The PDK used here is ASAP7 with modified .lib files: the timing, capacitance and power values were changed, while the .lef, .gds and wire RC files are unchanged. All results below are for the modified .lib, and differ from what the original PDK gives.

$ cat src/rtl/fetch_pkg.sv
// Shared types and defaults for the instruction fetch queue.
// The optional FETCH_QUEUE_PERF_EN build uses no extra package items.
package fetch_pkg;

    typedef struct packed {
        logic [31:0] pc;
        logic [31:0] instr;
    } fetch_entry_t;

    localparam int          FETCH_DEPTH_DEFAULT = 4;
    localparam logic [31:0] RESET_PC_DEFAULT    = 32'h0000_0000;

endpackage

$ cat src/rtl/fetch_fifo.sv
// Circular buffer of fetched {pc, instr} entries with push, pop and a flush that empties it.
// Entry storage carries no reset; only the pointers and occupancy are cleared.
module fetch_fifo
    import fetch_pkg::*;
#(
    parameter int DEPTH = FETCH_DEPTH_DEFAULT
) (
    input  logic                   clk,
    input  logic                   reset,
    input  logic                   push_i,
    input  fetch_entry_t           push_data_i,
    input  logic                   pop_i,
    input  logic                   flush_i,
    output fetch_entry_t           head_o,
    output logic [$clog2(DEPTH):0] count_o,
    output logic                   full_o
);

    localparam int             PW       = $clog2(DEPTH);
    localparam int             CW       = PW + 1;
    localparam logic [PW-1:0]  PTR_ONE  = PW'(1);
    localparam logic [CW-1:0]  CNT_ONE  = CW'(1);
    localparam logic [CW-1:0]  FULL_CNT = CW'(DEPTH);

    fetch_entry_t  mem_q [DEPTH];
    logic [PW-1:0] head_q, head_d;
    logic [PW-1:0] tail_q, tail_d;
    logic [CW-1:0] count_q, count_d;
    logic          doPush;
    logic          doPop;

    // A full queue refuses a push even when a pop frees a slot in the same cycle.
    assign full_o = (count_q == FULL_CNT);
    assign doPush = push_i && !flush_i && !full_o;
    assign doPop  = pop_i && !flush_i && (count_q != '0);

    always_comb begin
        head_d  = head_q;
        tail_d  = tail_q;
        count_d = count_q;
        if (flush_i) begin
            head_d  = '0;
            tail_d  = '0;
            count_d = '0;
        end else begin
            if (doPush) tail_d = tail_q + PTR_ONE;
            if (doPop)  head_d = head_q + PTR_ONE;
            case ({doPush, doPop})
                2'b10:   count_d = count_q + CNT_ONE;
                2'b01:   count_d = count_q - CNT_ONE;
                default: count_d = count_q;
            endcase
        end
    end

    always_ff @(posedge clk or posedge reset) begin
        if (reset) begin
            head_q  <= '0;
            tail_q  <= '0;
            count_q <= '0;
        end else begin
            head_q  <= head_d;
            tail_q  <= tail_d;
            count_q <= count_d;
        end
    end

    always_ff @(posedge clk) begin
        if (doPush) mem_q[tail_q] <= push_data_i;
    end

    assign head_o  = mem_q[head_q];
    assign count_o = count_q;

endmodule

$ cat src/rtl/fetch_queue.sv
// Fetch PC generation feeding a small queue of instructions for decode; redirects flush and refetch.
// Defining FETCH_QUEUE_PERF_EN adds perf_fetched/perf_flushed counters and ports.
module fetch_queue
    import fetch_pkg::*;
#(
    parameter int          DEPTH    = FETCH_DEPTH_DEFAULT,
    parameter logic [31:0] RESET_PC = RESET_PC_DEFAULT
) (
    input  logic                   clk,
    input  logic                   reset,
    output logic [31:0]            imem_addr,
    input  logic [31:0]            imem_rdata,
    input  logic                   redirect,
    input  logic [31:0]            redirect_pc,
    output logic                   dec_valid,
    input  logic                   dec_ready,
    output logic [31:0]            dec_instr,
    output logic [31:0]            dec_pc,
    output logic [31:0]            dec_pc_plus4,
    output logic [$clog2(DEPTH):0] count
`ifdef FETCH_QUEUE_PERF_EN
    ,
    output logic [31:0]            perf_fetched,
    output logic [31:0]            perf_flushed
`endif
);

    logic [31:0]  pc_q, pc_d;
    logic         fifoFull;
    logic         pushFire;
    logic         popFire;
    fetch_entry_t pushEntry;
    fetch_entry_t headEntry;

    assign pushFire  = !redirect && !fifoFull;
    assign popFire   = dec_valid && dec_ready && !redirect;
    assign pushEntry = '{pc: pc_q, instr: imem_rdata};

    // The PC only advances when its instruction was actually captured.
    always_comb begin
        pc_d = pc_q;
        if (redirect)      pc_d = {redirect_pc[31:2], 2'b00};
        else if (pushFire) pc_d = pc_q + 32'd4;
    end

    always_ff @(posedge clk or posedge reset) begin
        if (reset) pc_q <= RESET_PC;
        else       pc_q <= pc_d;
    end

    fetch_fifo #(.DEPTH(DEPTH)) u_fifo (
        .clk         (clk),
        .reset       (reset),
        .push_i      (pushFire),
        .push_data_i (pushEntry),
        .pop_i       (popFire),
        .flush_i     (redirect),
        .head_o      (headEntry),
        .count_o     (count),
        .full_o      (fifoFull)
    );

    assign imem_addr    = pc_q;
    assign dec_valid    = (count != '0);
    assign dec_instr    = headEntry.instr;
    assign dec_pc       = headEntry.pc;
    assign dec_pc_plus4 = headEntry.pc + 32'd4;

`ifdef FETCH_QUEUE_PERF_EN
    logic [31:0] perfFetched_q;
    logic [31:0] perfFlushed_q;

    // perf_flushed accumulates the entries discarded by each redirect.
    always_ff @(posedge clk or posedge reset) begin
        if (reset) begin
            perfFetched_q <= '0;
            perfFlushed_q <= '0;
        end else begin
            if (pushFire) perfFetched_q <= perfFetched_q + 32'd1;
            if (redirect) perfFlushed_q <= perfFlushed_q + 32'(count);
        end
    end

    assign perf_fetched = perfFetched_q;
    assign perf_flushed = perfFlushed_q;
`else
    // No performance counters in this build.
`endif

endmodule

$ cat config.mk
export PLATFORM = asap7
export DESIGN_NAME = fetch_queue
export DESIGN_NICKNAME = d
export VERILOG_FILES = /design/src/rtl/fetch_pkg.sv /design/src/rtl/fetch_fifo.sv /design/src/rtl/fetch_queue.sv
export SDC_FILE = /design/constraint.sdc
export NUM_CORES = 1
export LEC_CHECK = 0
export BUFFER_PORTS_ARGS = -buffer_cell BUFx2_ASAP7_75t_R
export CORE_ASPECT_RATIO = 1.75
export CORE_MARGIN = 2
export CORE_UTILIZATION = 42
export CORNER = TC
export DETAILED_ROUTE_END_ITERATION = 6
export PLACE_DENSITY = 0.67
export SYNTH_ARGS = -nofsm -noshare
export SYNTH_HDL_FRONTEND = slang
export SYNTH_HIERARCHICAL = 1
export SYNTH_MINIMUM_KEEP_SIZE = 0
export SYNTH_SLANG_ARGS = --single-unit
export TC_NLDM_LIB_FILES = /design/modified/asap7sc7p5t_AO_RVT_TT_nldm_211120.lib /design/modified/asap7sc7p5t_INVBUF_RVT_TT_nldm_220122.lib /design/modified/asap7sc7p5t_OA_RVT_TT_nldm_211120.lib /design/modified/asap7sc7p5t_SIMPLE_RVT_TT_nldm_211120.lib /design/modified/asap7sc7p5t_SEQ_RVT_TT_nldm_220123.lib
$ cat constraint.sdc
# times in ps, capacitances in fF
create_clock -name clk -period 1980 [get_ports clk]
set_clock_uncertainty 15 [all_clocks]
set_input_delay 99 -clock clk [delete_from_list [all_inputs] [get_ports clk]]
set_output_delay 99 -clock clk [all_outputs]
set_load 1 [all_outputs]
$ cat asap7_excerpts/config.mk
# Excerpt of asap7/config.mk
# The design's config.mk overrides what is set with ?=.
export DONT_USE_CELLS          = *x1p*_ASAP7* *xp*_ASAP7*
export DONT_USE_CELLS          += SDF* ICG*
export IO_PLACER_H             ?= M4
export IO_PLACER_V             ?= M5
export PLACE_DENSITY ?= 0.60
export MIN_ROUTING_LAYER       ?= M2
export MIN_CLK_ROUTING_LAYER   ?= M4
export MAX_ROUTING_LAYER       ?= M7
$ cat asap7_excerpts/tech.lef
# Excerpt of asap7/lef/asap7_tech_1x_201209.lef
LAYER M2
  TYPE ROUTING ;
  DIRECTION HORIZONTAL ;
  WIDTH 0.018 ;
  PITCH 0.045 0.036 ;
END M2
LAYER M3
  TYPE ROUTING ;
  DIRECTION VERTICAL ;
  PITCH 0.036 ;
  WIDTH 0.018 ;
END M3
LAYER M4
  TYPE ROUTING ;
  DIRECTION HORIZONTAL ;
  PITCH 0.048 ;
  WIDTH 0.024 ;
END M4
LAYER M5
  TYPE ROUTING ;
  DIRECTION VERTICAL ;
  PITCH 0.048 ;
  WIDTH 0.024 ;
END M5
LAYER M6
  TYPE ROUTING ;
  DIRECTION HORIZONTAL ;
  PITCH 0.064 ;
  WIDTH 0.032 ;
END M6
LAYER M7
  TYPE ROUTING ;
  DIRECTION VERTICAL ;
  PITCH 0.064 ;
  WIDTH 0.032 ;
  TYPE ROUTING ;
  DIRECTION VERTICAL ;
END M7
# Excerpt of asap7/lef/asap7sc7p5t_28_R_1x_220121a.lef
SITE asap7sc7p5t
  CLASS CORE ;
  SIZE 0.054 BY 0.270 ;
END asap7sc7p5t
$ cat asap7_excerpts/setRC.tcl
# Excerpt of asap7/setRC.tcl
# kohm/um and fF/um, for estimates until the routed wires are extracted.
set_layer_rc -layer M2 -resistance 4.62311E-02 -capacitance 1.84542E-01
set_layer_rc -layer M3 -resistance 3.63251E-02 -capacitance 1.53955E-01
set_layer_rc -layer M4 -resistance 2.03083E-02 -capacitance 1.89434E-01
set_layer_rc -layer M5 -resistance 1.93005E-02 -capacitance 1.71593E-01
set_layer_rc -layer M6 -resistance 1.18619E-02 -capacitance 1.76146E-01
set_layer_rc -layer M7 -resistance 1.25311E-02 -capacitance 1.47030E-01
set_wire_rc -signal -resistance 3.23151E-02 -capacitance 1.73323E-01
set_wire_rc -clock -resistance 5.13971E-02 -capacitance 1.44549E-01
$ cat asap7_excerpts/modified/cells.lib
/* modified .lib: these are not the original PDK's values */
/* Excerpt of the modified library that the flow read. Cells: for some kinds of gate, the type with
   the most total area after synthesis (run 1). It also covers part of the worst setup path after
   synthesis (run 1). Delay tables are given for some arcs of that path, cut to the rows and columns
   near its slews and loads. Where several tables fit an arc's edges, the slowest sets its delay;
   tables that set no delay on this path are left out. The other tables are samples, cut to their
   first index points. Units and nominal conditions, the same in each file, are given once. Other
   cells, attributes and tables are omitted. */
/* /design/modified/asap7sc7p5t_AO_RVT_TT_nldm_211120.lib (modified) */
library (asap7sc7p5t_AO_RVT_TT_nldm_211120) {
  delay_model : table_lookup;
  capacitive_load_unit (1,ff);
  leakage_power_unit : "1pW";
  time_unit : "1ps";
  voltage_unit : "1V";
  nom_voltage : 0.7;
  lu_table_template (delay_template_7x7_x1) {
    variable_1 : input_net_transition;
    variable_2 : total_output_net_capacitance;
  }
  power_lut_template (power_template_7x7_x1) {
    variable_1 : input_transition_time;
    variable_2 : total_output_net_capacitance;
  }
  cell (AO21x1_ASAP7_75t_R) {
    area : 0.08748;
    leakage_power () {
      value : 211.119;
    }
    pin (Y) {
      direction : output;
      function : "(A1 * A2) + (B)";
      timing () {
        related_pin : "B";
        timing_sense : positive_unate;
        timing_type : combinational;
        when : "(!A1 * A2)";
        cell_rise (delay_template_7x7_x1) {
          index_1 ("20, 40");
          index_2 ("2.88, 5.76");
          values ( \
            "41.7199, 59.1607", \
            "48.1934, 65.702" \
          );
        }
      }
      internal_power () {
        related_pin : "B";
        when : "(!A1 * !A2)";
        rise_power (power_template_7x7_x1) {
          index_1 ("5, 10, 20");
          index_2 ("0.72, 1.44, 2.88");
          values ( \
            "0.155651, 0.161894, 0.167005", \
            "0.149244, 0.155135, 0.160434", \
            "0.142967, 0.147932, 0.154619" \
          );
        }
      }
    }
    pin (A1) {
      direction : input;
      capacitance : 0.806236;
    }
    pin (A2) {
      direction : input;
      capacitance : 0.826529;
    }
    pin (B) {
      direction : input;
      capacitance : 0.827569;
    }
  }
}
/* /design/modified/asap7sc7p5t_INVBUF_RVT_TT_nldm_220122.lib (modified) */
library (asap7sc7p5t_INVBUF_RVT_TT_nldm_211120) {
  lu_table_template (delay_template_7x7_x1) {
    variable_1 : input_net_transition;
    variable_2 : total_output_net_capacitance;
  }
  cell (BUFx2_ASAP7_75t_R) {
    area : 0.0729;
    leakage_power () {
      value : 126.876;
    }
    pin (Y) {
      direction : output;
      function : "A";
      timing () {
        related_pin : "A";
        timing_sense : positive_unate;
        timing_type : combinational;
        cell_fall (delay_template_7x7_x1) {
          index_1 ("20, 40, 80");
          index_2 ("2.88, 5.76, 11.52, 23.04");
          values ( \
            "42.6424, 50.9046, 66.456, 96.4437", \
            "53.1403, 61.5421, 76.9932, 106.848", \
            "67.6461, 76.4803, 92.0982, 122.211" \
          );
        }
      }
    }
    pin (A) {
      direction : input;
      capacitance : 0.609078;
    }
  }
  cell (INVx1_ASAP7_75t_R) {
    area : 0.04374;
    leakage_power () {
      value : 83.3888;
    }
    pin (Y) {
      direction : output;
      function : "!A";
      timing () {
        related_pin : "A";
        timing_sense : negative_unate;
        timing_type : combinational;
        cell_rise (delay_template_7x7_x1) {
          index_1 ("5, 10");
          index_2 ("0.72, 1.44, 2.88");
          values ( \
            "10.9133, 15.5492, 24.6093", \
            "13.745, 18.3531, 27.3544" \
          );
        }
      }
    }
    pin (A) {
      direction : input;
      capacitance : 0.650924;
    }
  }
}
/* /design/modified/asap7sc7p5t_OA_RVT_TT_nldm_211120.lib (modified) */
library (asap7sc7p5t_OA_RVT_TT_nldm_211120) {
  lu_table_template (delay_template_7x7_x1) {
    variable_1 : input_net_transition;
    variable_2 : total_output_net_capacitance;
  }
  cell (OA211x2_ASAP7_75t_R) {
    area : 0.11664;
    leakage_power () {
      value : 248.76;
    }
    pin (Y) {
      direction : output;
      function : "(A1 * B * C) + (A2 * B * C)";
      timing () {
        related_pin : "B";
        timing_sense : positive_unate;
        timing_type : combinational;
        when : "(A1 * !A2 * C)";
        cell_rise (delay_template_7x7_x1) {
          index_1 ("20, 40");
          index_2 ("1.44, 2.88");
          values ( \
            "52.2429, 59.3223", \
            "60.3206, 67.2695" \
          );
        }
      }
    }
    pin (A1) {
      direction : input;
      capacitance : 0.590591;
    }
    pin (A2) {
      direction : input;
      capacitance : 0.625459;
    }
    pin (B) {
      direction : input;
      capacitance : 0.476513;
    }
    pin (C) {
      direction : input;
      capacitance : 0.489389;
    }
  }
}
/* /design/modified/asap7sc7p5t_SIMPLE_RVT_TT_nldm_211120.lib (modified) */
library (asap7sc7p5t_SIMPLE_RVT_TT_nldm_211120) {
  lu_table_template (delay_template_7x7_x1) {
    variable_1 : input_net_transition;
    variable_2 : total_output_net_capacitance;
  }
  power_lut_template (power_template_7x7_x1) {
    variable_1 : input_transition_time;
    variable_2 : total_output_net_capacitance;
  }
  cell (AND3x1_ASAP7_75t_R) {
    area : 0.08748;
    leakage_power () {
      value : 144.087;
    }
    pin (Y) {
      direction : output;
      function : "(A * B * C)";
      internal_power () {
        related_pin : "C";
        rise_power (power_template_7x7_x1) {
          index_1 ("5, 10, 20");
          index_2 ("0.72, 1.44, 2.88");
          values ( \
            "0.138456, 0.144495, 0.150987", \
            "0.133903, 0.139666, 0.146196", \
            "0.12719, 0.132419, 0.135663" \
          );
        }
      }
    }
    pin (A) {
      direction : input;
      capacitance : 0.60155;
    }
    pin (B) {
      direction : input;
      capacitance : 0.564075;
    }
    pin (C) {
      direction : input;
      capacitance : 0.563336;
    }
  }
  cell (AND5x2_ASAP7_75t_R) {
    area : 0.2916;
    pin (Y) {
      direction : output;
      function : "(A * B * C * D * E)";
      timing () {
        related_pin : "D";
        timing_sense : positive_unate;
        timing_type : combinational;
        cell_rise (delay_template_7x7_x1) {
          index_1 ("40, 80");
          index_2 ("5.76, 11.52");
          values ( \
            "60.88, 75.0559", \
            "66.6817, 81.1118" \
          );
        }
      }
    }
    pin (A) {
      direction : input;
      capacitance : 1.01736;
    }
    pin (B) {
      direction : input;
      capacitance : 0.96795;
    }
    pin (C) {
      direction : input;
      capacitance : 0.997374;
    }
    pin (D) {
      direction : input;
      capacitance : 0.96657;
    }
    pin (E) {
      direction : input;
      capacitance : 0.953633;
    }
  }
  cell (NAND2x1_ASAP7_75t_R) {
    area : 0.08748;
    leakage_power () {
      value : 77.5502;
    }
    pin (Y) {
      direction : output;
      function : "(!A) + (!B)";
      timing () {
        related_pin : "A";
        timing_sense : negative_unate;
        timing_type : combinational;
        cell_rise (delay_template_7x7_x1) {
          index_1 ("20, 40, 80");
          index_2 ("0.72, 1.44");
          values ( \
            "21.8935, 26.0688", \
            "29.6508, 35.1952", \
            "40.5758, 48.438" \
          );
        }
      }
    }
    pin (A) {
      direction : input;
      capacitance : 1.14861;
    }
    pin (B) {
      direction : input;
      capacitance : 1.14878;
    }
  }
  cell (NOR2x1_ASAP7_75t_R) {
    area : 0.08748;
    leakage_power () {
      value : 80.4215;
    }
    pin (Y) {
      direction : output;
      function : "(!A * !B)";
      timing () {
        related_pin : "A";
        timing_sense : negative_unate;
        timing_type : combinational;
        cell_rise (delay_template_7x7_x1) {
          index_1 ("5, 10, 20");
          index_2 ("0.72, 1.44, 2.88");
          values ( \
            "18.3274, 23.8677, 34.7823", \
            "21.2966, 26.8807, 37.8519", \
            "26.0108, 32.2244, 43.2546" \
          );
        }
      }
    }
    pin (A) {
      direction : input;
      capacitance : 1.05143;
    }
    pin (B) {
      direction : input;
      capacitance : 1.06804;
    }
  }
  cell (OR3x1_ASAP7_75t_R) {
    area : 0.08748;
    leakage_power () {
      value : 133.362;
    }
    pin (Y) {
      direction : output;
      function : "(A) + (B) + (C)";
      timing () {
        related_pin : "A";
        timing_sense : positive_unate;
        timing_type : combinational;
        cell_rise (delay_template_7x7_x1) {
          index_1 ("5, 10, 20");
          index_2 ("0.72, 1.44, 2.88");
          values ( \
            "14.103, 17.3469, 23.5115", \
            "15.8792, 19.117, 25.2914", \
            "18.9267, 22.1723, 28.3535" \
          );
        }
      }
    }
    pin (A) {
      direction : input;
      capacitance : 0.603339;
    }
    pin (B) {
      direction : input;
      capacitance : 0.564123;
    }
    pin (C) {
      direction : input;
      capacitance : 0.564415;
    }
  }
  cell (TIEHIx1_ASAP7_75t_R) {
    area : 0.04374;
    leakage_power () {
      value : 1.08727;
    }
    pin (H) {
      direction : output;
      function : "1";
    }
  }
  cell (XOR2x2_ASAP7_75t_R) {
    area : 0.16038;
    leakage_power () {
      value : 275.189;
    }
    pin (Y) {
      direction : output;
      function : "(A * !B) + (!A * B)";
      timing () {
        related_pin : "B";
        timing_sense : negative_unate;
        timing_type : combinational;
        when : "A";
        cell_fall (delay_template_7x7_x1) {
          index_1 ("5, 10, 20");
          index_2 ("1.44, 2.88");
          values ( \
            "52.1191, 58.0013", \
            "54.388, 60.2565", \
            "58.6126, 64.4744" \
          );
        }
      }
    }
    pin (A) {
      direction : input;
      capacitance : 0.939254;
    }
    pin (B) {
      direction : input;
      capacitance : 0.991472;
    }
  }
}
/* /design/modified/asap7sc7p5t_SEQ_RVT_TT_nldm_220123.lib (modified) */
library (asap7sc7p5t_SEQ_RVT_TT_nldm_220123) {
  lu_table_template (delay_template_7x7) {
    variable_1 : input_net_transition;
    variable_2 : total_output_net_capacitance;
  }
  power_lut_template (passive_power_template_7x1) {
    variable_1 : input_transition_time;
  }
  cell (DFFASRHQNx1_ASAP7_75t_R) {
    area : 0.37908;
    pin (QN) {
      direction : output;
      function : "IQN";
      timing () {
        related_pin : "CLK";
        timing_sense : non_unate;
        timing_type : rising_edge;
        cell_fall (delay_template_7x7) {
          index_1 ("5, 10");
          index_2 ("0.72, 1.44");
          values ( \
            "66.9649, 74.4102", \
            "69.1556, 76.6181" \
          );
        }
      }
    }
    pin (CLK) {
      direction : input;
      capacitance : 0.685091;
    }
    pin (D) {
      direction : input;
      capacitance : 0.831285;
    }
    pin (RESETN) {
      direction : input;
      capacitance : 1.09489;
    }
    pin (SETN) {
      direction : input;
      capacitance : 1.59759;
    }
    ff (IQN,IQNN) {
      clear : "!SETN";
      clocked_on : "CLK";
      next_state : "!D";
      preset : "!RESETN";
    }
  }
  cell (DFFHQNx1_ASAP7_75t_R) {
    area : 0.2916;
    leakage_power () {
      value : 243.521;
    }
    pin (QN) {
      direction : output;
      function : "IQN";
    }
    pin (CLK) {
      direction : input;
      capacitance : 0.702609;
      internal_power () {
        when : "(!D * !QN)";
        fall_power (passive_power_template_7x1) {
          index_1 ("5, 10, 20");
          values ( \
            "0.539407, 0.536181, 0.530636" \
          );
        }
      }
    }
    pin (D) {
      direction : input;
      capacitance : 0.827057;
    }
    ff (IQN,IQNN) {
      clocked_on : "CLK";
      next_state : "!D";
    }
  }
}
The following results are with the modified .lib, not the original.
# The excerpt's cells in the synthesized netlist (run 1)
[synth_cells_by_type]
columns = ["cell_type", "n", "total_area_um2"]
rows = [
  ["DFFHQNx1", 256, 74.650],
  ["AO21x1", 236, 20.645],
  ["DFFASRHQNx1", 37, 14.026],
  ["AND3x1", 152, 13.297],
  ["INVx1", 236, 10.323],
  ["BUFx2", 110, 8.019],
  ["OA211x2", 66, 7.698],
  ["OR3x1", 82, 7.173],
  ["NAND2x1", 78, 6.823],
  ["NOR2x1", 70, 6.124],
  ["XOR2x2", 24, 3.849],
  ["AND5x2", 1, 0.292],
  ["TIEHIx1", 2, 0.087],
  ["types not in the excerpt (25)", 391, 45.927],
  ["total", 1741, 218.933],
]

# Cell delays on the worst setup path before layout (run 1)
# OpenSTA, ideal clock, no wires.
[synth_launch]
path_kind = "register to output"
launch_clk_at_ps = 0.0
[synth_arcs]
columns = ["cell_type", "pins", "edges", "input_slew_ps", "load_cap_fF", "arc_delay_ps"]
rows = [
  ["DFFASRHQNx1", "CLK -> QN", "rise -> fall", 0.0, 0.61, 63.6],
  ["BUFx2", "A -> Y", "fall -> fall", 25.9, 3.65, 47.9],
  ["BUFx2", "A -> Y", "fall -> fall", 27.3, 6.09, 55.7],
  ["BUFx2", "A -> Y", "fall -> fall", 39.7, 11.07, 75.6],
  ["NAND2x1", "A -> Y", "fall -> rise", 65.7, 0.48, 34.3],
  ["OA211x2", "B -> Y", "rise -> rise", 33.5, 0.82, 54.7],
  ["AO21x1", "B -> Y", "rise -> rise", 21.2, 3.97, 48.7],
  ["AND5x2", "D -> Y", "rise -> rise", 59.4, 5.40, 62.8],
  ["AND5x1", "C -> Y", "rise -> rise", 37.2, 3.23, 59.2],
  ["AND4x1", "D -> Y", "rise -> rise", 41.4, 3.28, 51.5],
  ["AND4x1", "D -> Y", "rise -> rise", 40.4, 0.99, 39.2],
  ["XOR2x2", "B -> Y", "rise -> fall", 19.2, 1.00, 56.5],
]
[synth_path_end]
arrival_time_ps = 649.8
required_time_ps = 1866.0
path_slack_ps = 1216.2

The following results are with the modified .lib, not the original.
==> impl_metrics.toml, run 1 <==
[outcome]
run_status = "finished clean"

[final_layout]
final_layout_size_suffix_gt1_share_pct = 34.4
mostFrequentLayoutCells = "BUFx2_ASAP7_75t_R, DFFHQNx1_ASAP7_75t_R, AO21x1_ASAP7_75t_R, INVx1_ASAP7_75t_R, AND3x1_ASAP7_75t_R"
layoutNonFillerInstCount = 2207
fill_cells = 2621
finish.net_count = 2042
stdcell_area_sq_um = 244
layout.cells.most_common = "BUFx2_ASAP7_75t_R"
antenna_cells = 0
area_delta_synth_final_pct = 11.6

[global_routing]
via_count_of_the_first_global_routing_pass = 15200
grt_pass1_wl_mm = 8.31
global_routing_usage_summed_across_all_routing_layers_pct = 8.72
pin_count_of_the_biggest_net_entering_global_routing = 74
globalRoute.totalOverflow = 0

[synthesis]
synth-seq-area-share_pct = 40.5
postSynthRegisterBits = 293
yosys_warnings = 33
post-synth-top-area-cell = "DFFHQNx1_ASAP7_75t_R"
syn-cell-area_sq_um = 219
yosysUniqueCellTypes = 38
post_synth_inst_count = 1741
synthesis.area_per_instance_sq_um = 0.126
synth_top_cells_by_area = "DFFHQNx1_ASAP7_75t_R, AO21x1_ASAP7_75t_R, DFFASRHQNx1_ASAP7_75t_R"
yosys.area.top_type_share_pct = 34.1

[clocking]
clock-sinks = 293
clk_transition_reported_paths_ps = 36
cts-buffers-inserted = 17
post_cts.resized_instances = 0
cts_max_level = 1
postCtsHoldBufs = 86
cts_post_setup_buffers_inserted = 0
clock-root-buffer = "BUFx8_ASAP7_75t_R"
cts_buffer_depth = 3
tritoncts = "done"
worst_skew_pair.late_latency_ps = 158

[floorplanning]
io-pin-count = 200
start_util_pct = 42.5
dieHeight_um = 34.2
placeableCoreArea_sq_um = 515
number_of_rows_in_the_core_area = 111
die_area_sq_um = 727
die_width_um = 21.3

[sta]
slew_at_the_pin_closest_to_its_max_slew_limit_ps = 287
slew-limit-headroom_pct = 10.4
rsz0062_at_grt = "no"
setup_viol_count_final = 0
timing_max_transition_violations_final = 0
report.final.hold_viol_count = 0
crit_path_time_final_ps = 1194
finalCritPeriodShare_pct = 60.3
setup_total_negative_slack_ps = 0
max_freq_mhz = 837

[placed_design]
portBuffers = 195
gp_congestion = 0.553
hpwlAfterDp_mm = 3.39
dpl_cell_area_sq_um = 230
numPlacedInstances = 2084

[worst_setup_path]
timing.rr.end = "u_fifo/mem_q[3][11]"
worst-endpoint-arrival_ps = 1080
critical_path.max_fanout = 50
timing.critical_path.from = "u_fifo/head_q[0]"
r2r.worst_path.cells = 9
critical_path_class = "reg -> out"
r2r_start = "u_fifo/count_o[0]"
rrSetupSlack_ps = 871
critical_path.endpoint_type = "primary output"
cp.required_ps = 1866
critical_path.startpoint_type = "register"

[route]
detailroute.wirelength.m3_mm = 2.83
wl_per_cell_um = 2.48
dr_wl_m4_um = 500
drtPass1Iterations = 4
antenna_violating_nets_post_route = 0
post_drt_via_cell_ratio = 7.35
drt_first_iter_violations = 316
remaining_drc_errors = 0
vias = 16200
detail_route.wirelength_mm = 5.48
drt-m2-wl_mm = 1.99

[min_path]
worst_min_path_class = "in -> reg"
worstHoldPathCells = 3
hold_path_end = "u_fifo/mem_q[1][24]"
timing.hold.worst.start = "imem_rdata[24]"

[power]
power.total_mw = 0.612
comb_power_share_pct = 33.0
ir_drop_mv = 0.800
power.density_mw_per_mm2 = 2510
seq_power_share_pct = 42.9
p_leak_nw = 263
relative_contribution_of_the_clock_network_to_total_power_pct = 24.1
swShare_pct = 33.0
p_switching_mw = 0.202
internal_power_of_the_cells_mw = 0.410

[run]
drv_cap = 0
## cell type report
| type | count | area, sq um | share of cell area, % |
|---|---|---|---|
| well taps | 222 | 6.47 | 2.65 |
| tie cells | 47 | 2.06 | 0.842 |
| flip-flops and latches | 293 | 88.7 | 36.3 |
| inverters | 236 | 10.4 | 4.27 |
| clock inverters | 6 | 0.744 | 0.304 |
| clock buffers | 24 | 6.47 | 2.65 |
| multi-input cells | 1066 | 106 | 43.3 |
| repair buffers | 313 | 23.6 | 9.68 |
## kinds of logic (layout without fill, tap and decap cells)
family                 Yosys count  count (layout)  share of synthesized area (%)
flip-flops                     293             293                           40.5
AO/OA/AOI/OAI                  567             567                           26.3
buffers and inverters          379             579                           11.1
XOR/XNOR                        45              45                           3.30
other                            3              47                         0.0599
AND/OR/NAND/NOR                454             454                           18.7
## registers in the layout, indices dropped and copies added (netlist names)
| register | cells |
|---|---|
| u_fifo/mem_q | 256 |
| imem_addr | 30 |
| u_fifo/head_q | 2 |
| u_fifo/count_o | 3 |
| u_fifo/tail_q | 2 |
## metal layers
| metal | vias up | GRT usage (%) | part of all wire [%] |
|---|---|---|---|
| M1 | 6228 | - | - |
| M2 | 8912 | 18.6 | 36 |
| M3 | 953 | 19.4 | 52 |
| M4 | 126 | 2.07 | 9.1 |
| M5 | 0 | 1.82 | 2.8 |
| M6 | 0 | 0 | 0 |
| M7 | - | 0 | 0 |
## power by group through the flow
stage	Clock, mW	Combinational (mW)	Sequential, mW
2_1_floorplan	0	0.168	0.267
3_3_place_gp	0	0.198	0.270
3_5_place_dp	0	0.199	0.270
4_1_cts	0.148	0.203	0.263
5_1_grt	0.153	0.212	0.265
6_report	0.148	0.202	0.263
## synthesized netlist by cell type, drive strengths merged
| master | number |
|---|---|
| TIEHI | 2 |
| OR3 | 83 |
| NOR3 | 1 |
| AO22 | 1 |
| INV | 236 |
| AND5 | 4 |
| AO31 | 4 |
| OA211 | 66 |
| OAI21 | 12 |
| OR2 | 10 |
| NOR2 | 71 |
| NAND2 | 80 |
| AOI21 | 65 |
| AND3 | 152 |
| NAND3 | 1 |
| DFFASRHQN | 37 |
| AO21 | 341 |
| BUF | 143 |
| OR4 | 16 |
| OA21 | 73 |
| TIELO | 1 |
| XNOR2 | 21 |
| AND2 | 23 |
| AND4 | 8 |
| DFFHQN | 256 |
| XOR2 | 24 |
| AOI22 | 1 |
| OA221 | 4 |
| OR5 | 5 |
## how the worst max path moves through the flow
stage / cells past startpoint / slack, ps / to
2_1_floorplan: 11 / 1216 / dec_pc_plus4[31]
3_3_place_gp: 8 / 897 / u_fifo/mem_q[3][11]
3_5_place_dp: 8 / 892 / u_fifo/mem_q[3][9]
4_1_cts: 10 / 786 / dec_pc_plus4[31]
5_1_grt: 10 / 755 / dec_pc_plus4[31]
6_report: 10 / 786 / dec_pc_plus4[31]
## worst max-delay path, cell delays in order (launching register included)
cell	delay [ps]
DFFASRHQNx1_ASAP7_75t_R	86
BUFx3_ASAP7_75t_R	125
BUFx3_ASAP7_75t_R	173
OA211x2_ASAP7_75t_R	111
AO21x1_ASAP7_75t_R	51
AND5x2_ASAP7_75t_R	71
AND5x1_ASAP7_75t_R	75
AND4x1_ASAP7_75t_R	59
AND4x1_ASAP7_75t_R	40
XOR2x2_ASAP7_75t_R	55
BUFx2_ASAP7_75t_R	37
## through the flow
step	hold WS, ps	utilization (%)	setup slack, ps
detailed placement	88.0	44.7	892
global placement	85.9	44.7	897
finish	7.14	47.5	786
CTS	0.487	47.4	786
global route	0.497	47.5	755
floorplan	80.9	-	1216
Note: power is estimated with default switching activity, not from simulation.
==> inputs of run 2 (changes only) <==
- ABC_AREA: unset -> 1
- PLACE_DENSITY: 0.67 -> 0.7
- clock period: 1980 -> 1070 ps (I/O delays scaled with it)
The following results are with the modified .lib, not the original.
==> run 2 against run 1 <==
Synthesized area is 1.9% lower. Critical path depth up 3. Flip-flop and latch count did not move. Setup slack worse by 690 ps. Synthesized cell count is 6.3% lower. Non-clock buffer count up 108. Sequential share of layout area is 0.84 points lower. Clock-buffer cell count increased by 3. Total power grew to 2.6 times the previous value. First-iteration DRC count increased by 12%. Clock power rose by 76%. Largest power group is now combinational logic.
==> impl_metrics.toml, run 2 <==
[outcome]
run_status = "finished clean"

[final_layout]
fill_cells = 2467
layout.cells.most_common = "BUFx2_ASAP7_75t_R"
fin_util_pct = 49.5
final-seq-area_sq_um = 88.7
finish.net_count = 2072
antenna_cells = 0
registers.top_by_ff_count = "u_fifo/mem_q"
mostFrequentLayoutCells = "BUFx2_ASAP7_75t_R, NAND2x1_ASAP7_75t_R, AO21x1_ASAP7_75t_R, OA21x2_ASAP7_75t_R, DFFHQNx1_ASAP7_75t_R"
multi_input_area_sq_um = 111
largest_register_ff_count = 256
final_layout_size_suffix_gt1_share_pct = 43.1
area_delta_synth_final_pct = 16.4

[route]
vias = 15700
wl_per_cell_um = 2.31
post_drt_via_cell_ratio = 7.03
antenna_violating_nets_post_route = 0
detail_route.wirelength_mm = 5.16
drt_first_iter_violations = 354
remaining_drc_errors = 0
drtPass1Iterations = 4

[clocking]
cts_post_setup_buffers_inserted = 0
cts_max_level = 1
postCtsHoldBufs = 208
cts_buffer_depth = 3
cts-buffers-inserted = 17
clock-root-buffer = "BUFx8_ASAP7_75t_R"
worst_skew_pair.late_latency_ps = 155
clock-sinks = 293
clk_transition_reported_paths_ps = 33
tritoncts = "done"
post_cts.resized_instances = 0

[worst_setup_path]
rrSetupSlack_ps = 265
timing.critical_path.from = "u_fifo/head_q[0]"
critical_path_buf_inv_count = 4
worst-endpoint-arrival_ps = 907
slowest_stage = "BUFx6f_ASAP7_75t_R"
r2r.worst_path.cells = 11
cpMostUsedCell = "NAND2x1_ASAP7_75t_R"
critical_path.startpoint_type = "register"
critical_path.endpoint_type = "primary output"
r2r_start = "u_fifo/count_o[2]"
critical_path_depth = 13
cpPeakStageDelay_ps = 114
cp.required_ps = 1002
timing.rr.end = "u_fifo/mem_q[3][31]"
timing.critical_path.cells = "BUFx6f > BUFx6f > AO21x1 > AO21x1 > NAND2x1 > AND2x2 > NAND2x1 > INVx1 > NAND2x1 > OR3x1 > OR2x2 > XNOR2x2 > BUFx2"
critical_path_class = "reg -> out"
setup.worst_path.end = "dec_pc_plus4[31]"
critical_path.max_fanout = 76
worst_path_dominant_cell_family = "buffers and inverters"

[floorplanning]
placeableCoreArea_sq_um = 505
die_width_um = 21.1
io-pin-count = 200
number_of_rows_in_the_core_area = 110
die_area_sq_um = 716
dieHeight_um = 33.9
start_util_pct = 42.5

[power]
seq_power_share_pct = 37.6
internal_power_of_the_cells_mw = 1.05
p_leak_nw = 264
relative_contribution_of_the_clock_network_to_total_power_pct = 16.3
swShare_pct = 34.0
ir_drop_mv = 1.74
p_switching_mw = 0.544
comb_power_share_pct = 46.1
power.density_mw_per_mm2 = 6390

[synthesis]
synth_top_cells_by_count = "NAND2x1_ASAP7_75t_R, AO21x1_ASAP7_75t_R, OA21x2_ASAP7_75t_R"
yosysUniqueCellTypes = 34
post-synth-top-area-cell = "DFFHQNx1_ASAP7_75t_R"
synth_top_cells_by_area = "DFFHQNx1_ASAP7_75t_R, NAND2x1_ASAP7_75t_R, OA21x2_ASAP7_75t_R"
postSynthRegisterBits = 293
synth_most_common_cell = "NAND2x1_ASAP7_75t_R"
synthesis.area_per_instance_sq_um = 0.132
synthFlopType = "DFFHQNx1_ASAP7_75t_R"
yosys.area.top_type_share_pct = 34.7
yosys_warnings = 33
postSynth.asyncResetShare_pct = 12.6
post_synth_inst_count = 1632
synth-seq-area-share_pct = 41.3
syn-cell-area_sq_um = 215

[sta]
setup_total_negative_slack_ps = 0
finalCritPeriodShare_pct = 91.2
report.final.hold_viol_count = 0
rsz0062_at_grt = "no"
slew_at_the_pin_closest_to_its_max_slew_limit_ps = 284
crit_path_time_final_ps = 976
slew-limit-headroom_pct = 11.3
setup_ws_ps = 94.3
max_freq_mhz = 1020
timing_max_transition_violations_final = 0
setup_viol_count_final = 0

[placed_design]
pre_cts_slack_ps = 257
portBuffers = 195
gp_congestion = 0.539
hpwlAfterDp_mm = 3.53

[global_routing]
globalRoute.totalOverflow = 0
via_count_of_the_first_global_routing_pass = 14600
global_routing_usage_summed_across_all_routing_layers_pct = 8.41
pin_count_of_the_biggest_net_entering_global_routing = 129
grt_pass1_wl_mm = 7.92

[min_path]
worst_min_path_class = "in -> reg"
timing.hold.worst.start = "imem_rdata[14]"
worstHoldPathCells = 4

[run]
drv_cap = 0
-- run 2: cell types whose count changed after synthesis, sizes merged, moves of 26 or more --
cell,change
AND3,-101
OA21,+186
NAND2,+259
OA211,-66
OR3,-43
OR2,+65
BUF,-31
NOR2,-68
AO22,+26
AOI21,-63
INV,-185
AO21,-66
-- run 2: layout make-up --
type                       instances  share of cell area [%]
clock inverter                     2                   0.192
inverter                          51                   0.968
timing repair buffer             421                    12.9
tap                              220                    2.57
clock buffer                      27                    2.55
sequential                       293                    35.5
multi-input combinational       1173                    44.6
tie                               47                   0.822
-- run 2: cell families after synthesis --
group	after synthesis	share of synthesized area, %
AO/OA/AOI/OAI	581	26.3
XOR/XNOR	35	2.61
buffers and inverters	163	6.81
flip-flops	293	41.3
other	3	0.0611
AND/OR/NAND/NOR	557	23.0
-- run 2: layer usage --
metal	up-vias	part of all wire [%]	wire, um	GRT usage, %
M5	0	2.6	135	1.65
M3	787	52	2670	18.5
M6	0	0	0	0
M4	106	8.9	462	2.48
M1	6167	-	-	-
M7	-	0	0	0
M2	8636	37	1900	17.9
-- run 2: power by group through the flow --
stage | registers, mW | logic, mW | clock network (mW)
4_1_cts | 0.600 | 0.739 | 0.264
6_report | 0.600 | 0.736 | 0.261
2_1_floorplan | 0.606 | 0.590 | 0
3_5_place_dp | 0.614 | 0.714 | 0
5_1_grt | 0.608 | 0.769 | 0.273
3_3_place_gp | 0.612 | 0.710 | 0
-- run 2: tightest hold or removal path, cell delays in order --
cell	delay, ps
BUFx2_ASAP7_75t_R	26
BUFx2_ASAP7_75t_R	32
BUFx2_ASAP7_75t_R	37
OA21x2_ASAP7_75t_R	45
-- run 2: how the worst min path moves through the flow --
| stage | end | slack [ps] |
|---|---|---|
| floorplan | u_fifo/count_o[0] | 43 |
| global placement | u_fifo/count_o[2] | 84 |
| detailed placement | u_fifo/count_o[1] | 85 |
| CTS | u_fifo/mem_q[2][2] | 0.2 |
| global route | u_fifo/mem_q[0][14] | 0.1 |
| finish | u_fifo/mem_q[3][14] | 6 |
-- run 2: through the flow --
step                      cells  area, sq um  hold slack (ps)  total power, mW
after floorplan            1676          217             43.0             1.20
after global placement     1996          228             84.4             1.32
after detailed placement   1996          228             84.7             1.33
final                      2234          250             5.79             1.60
after global routing       2234          250            0.140             1.65
after CTS                  2233          250            0.193             1.60
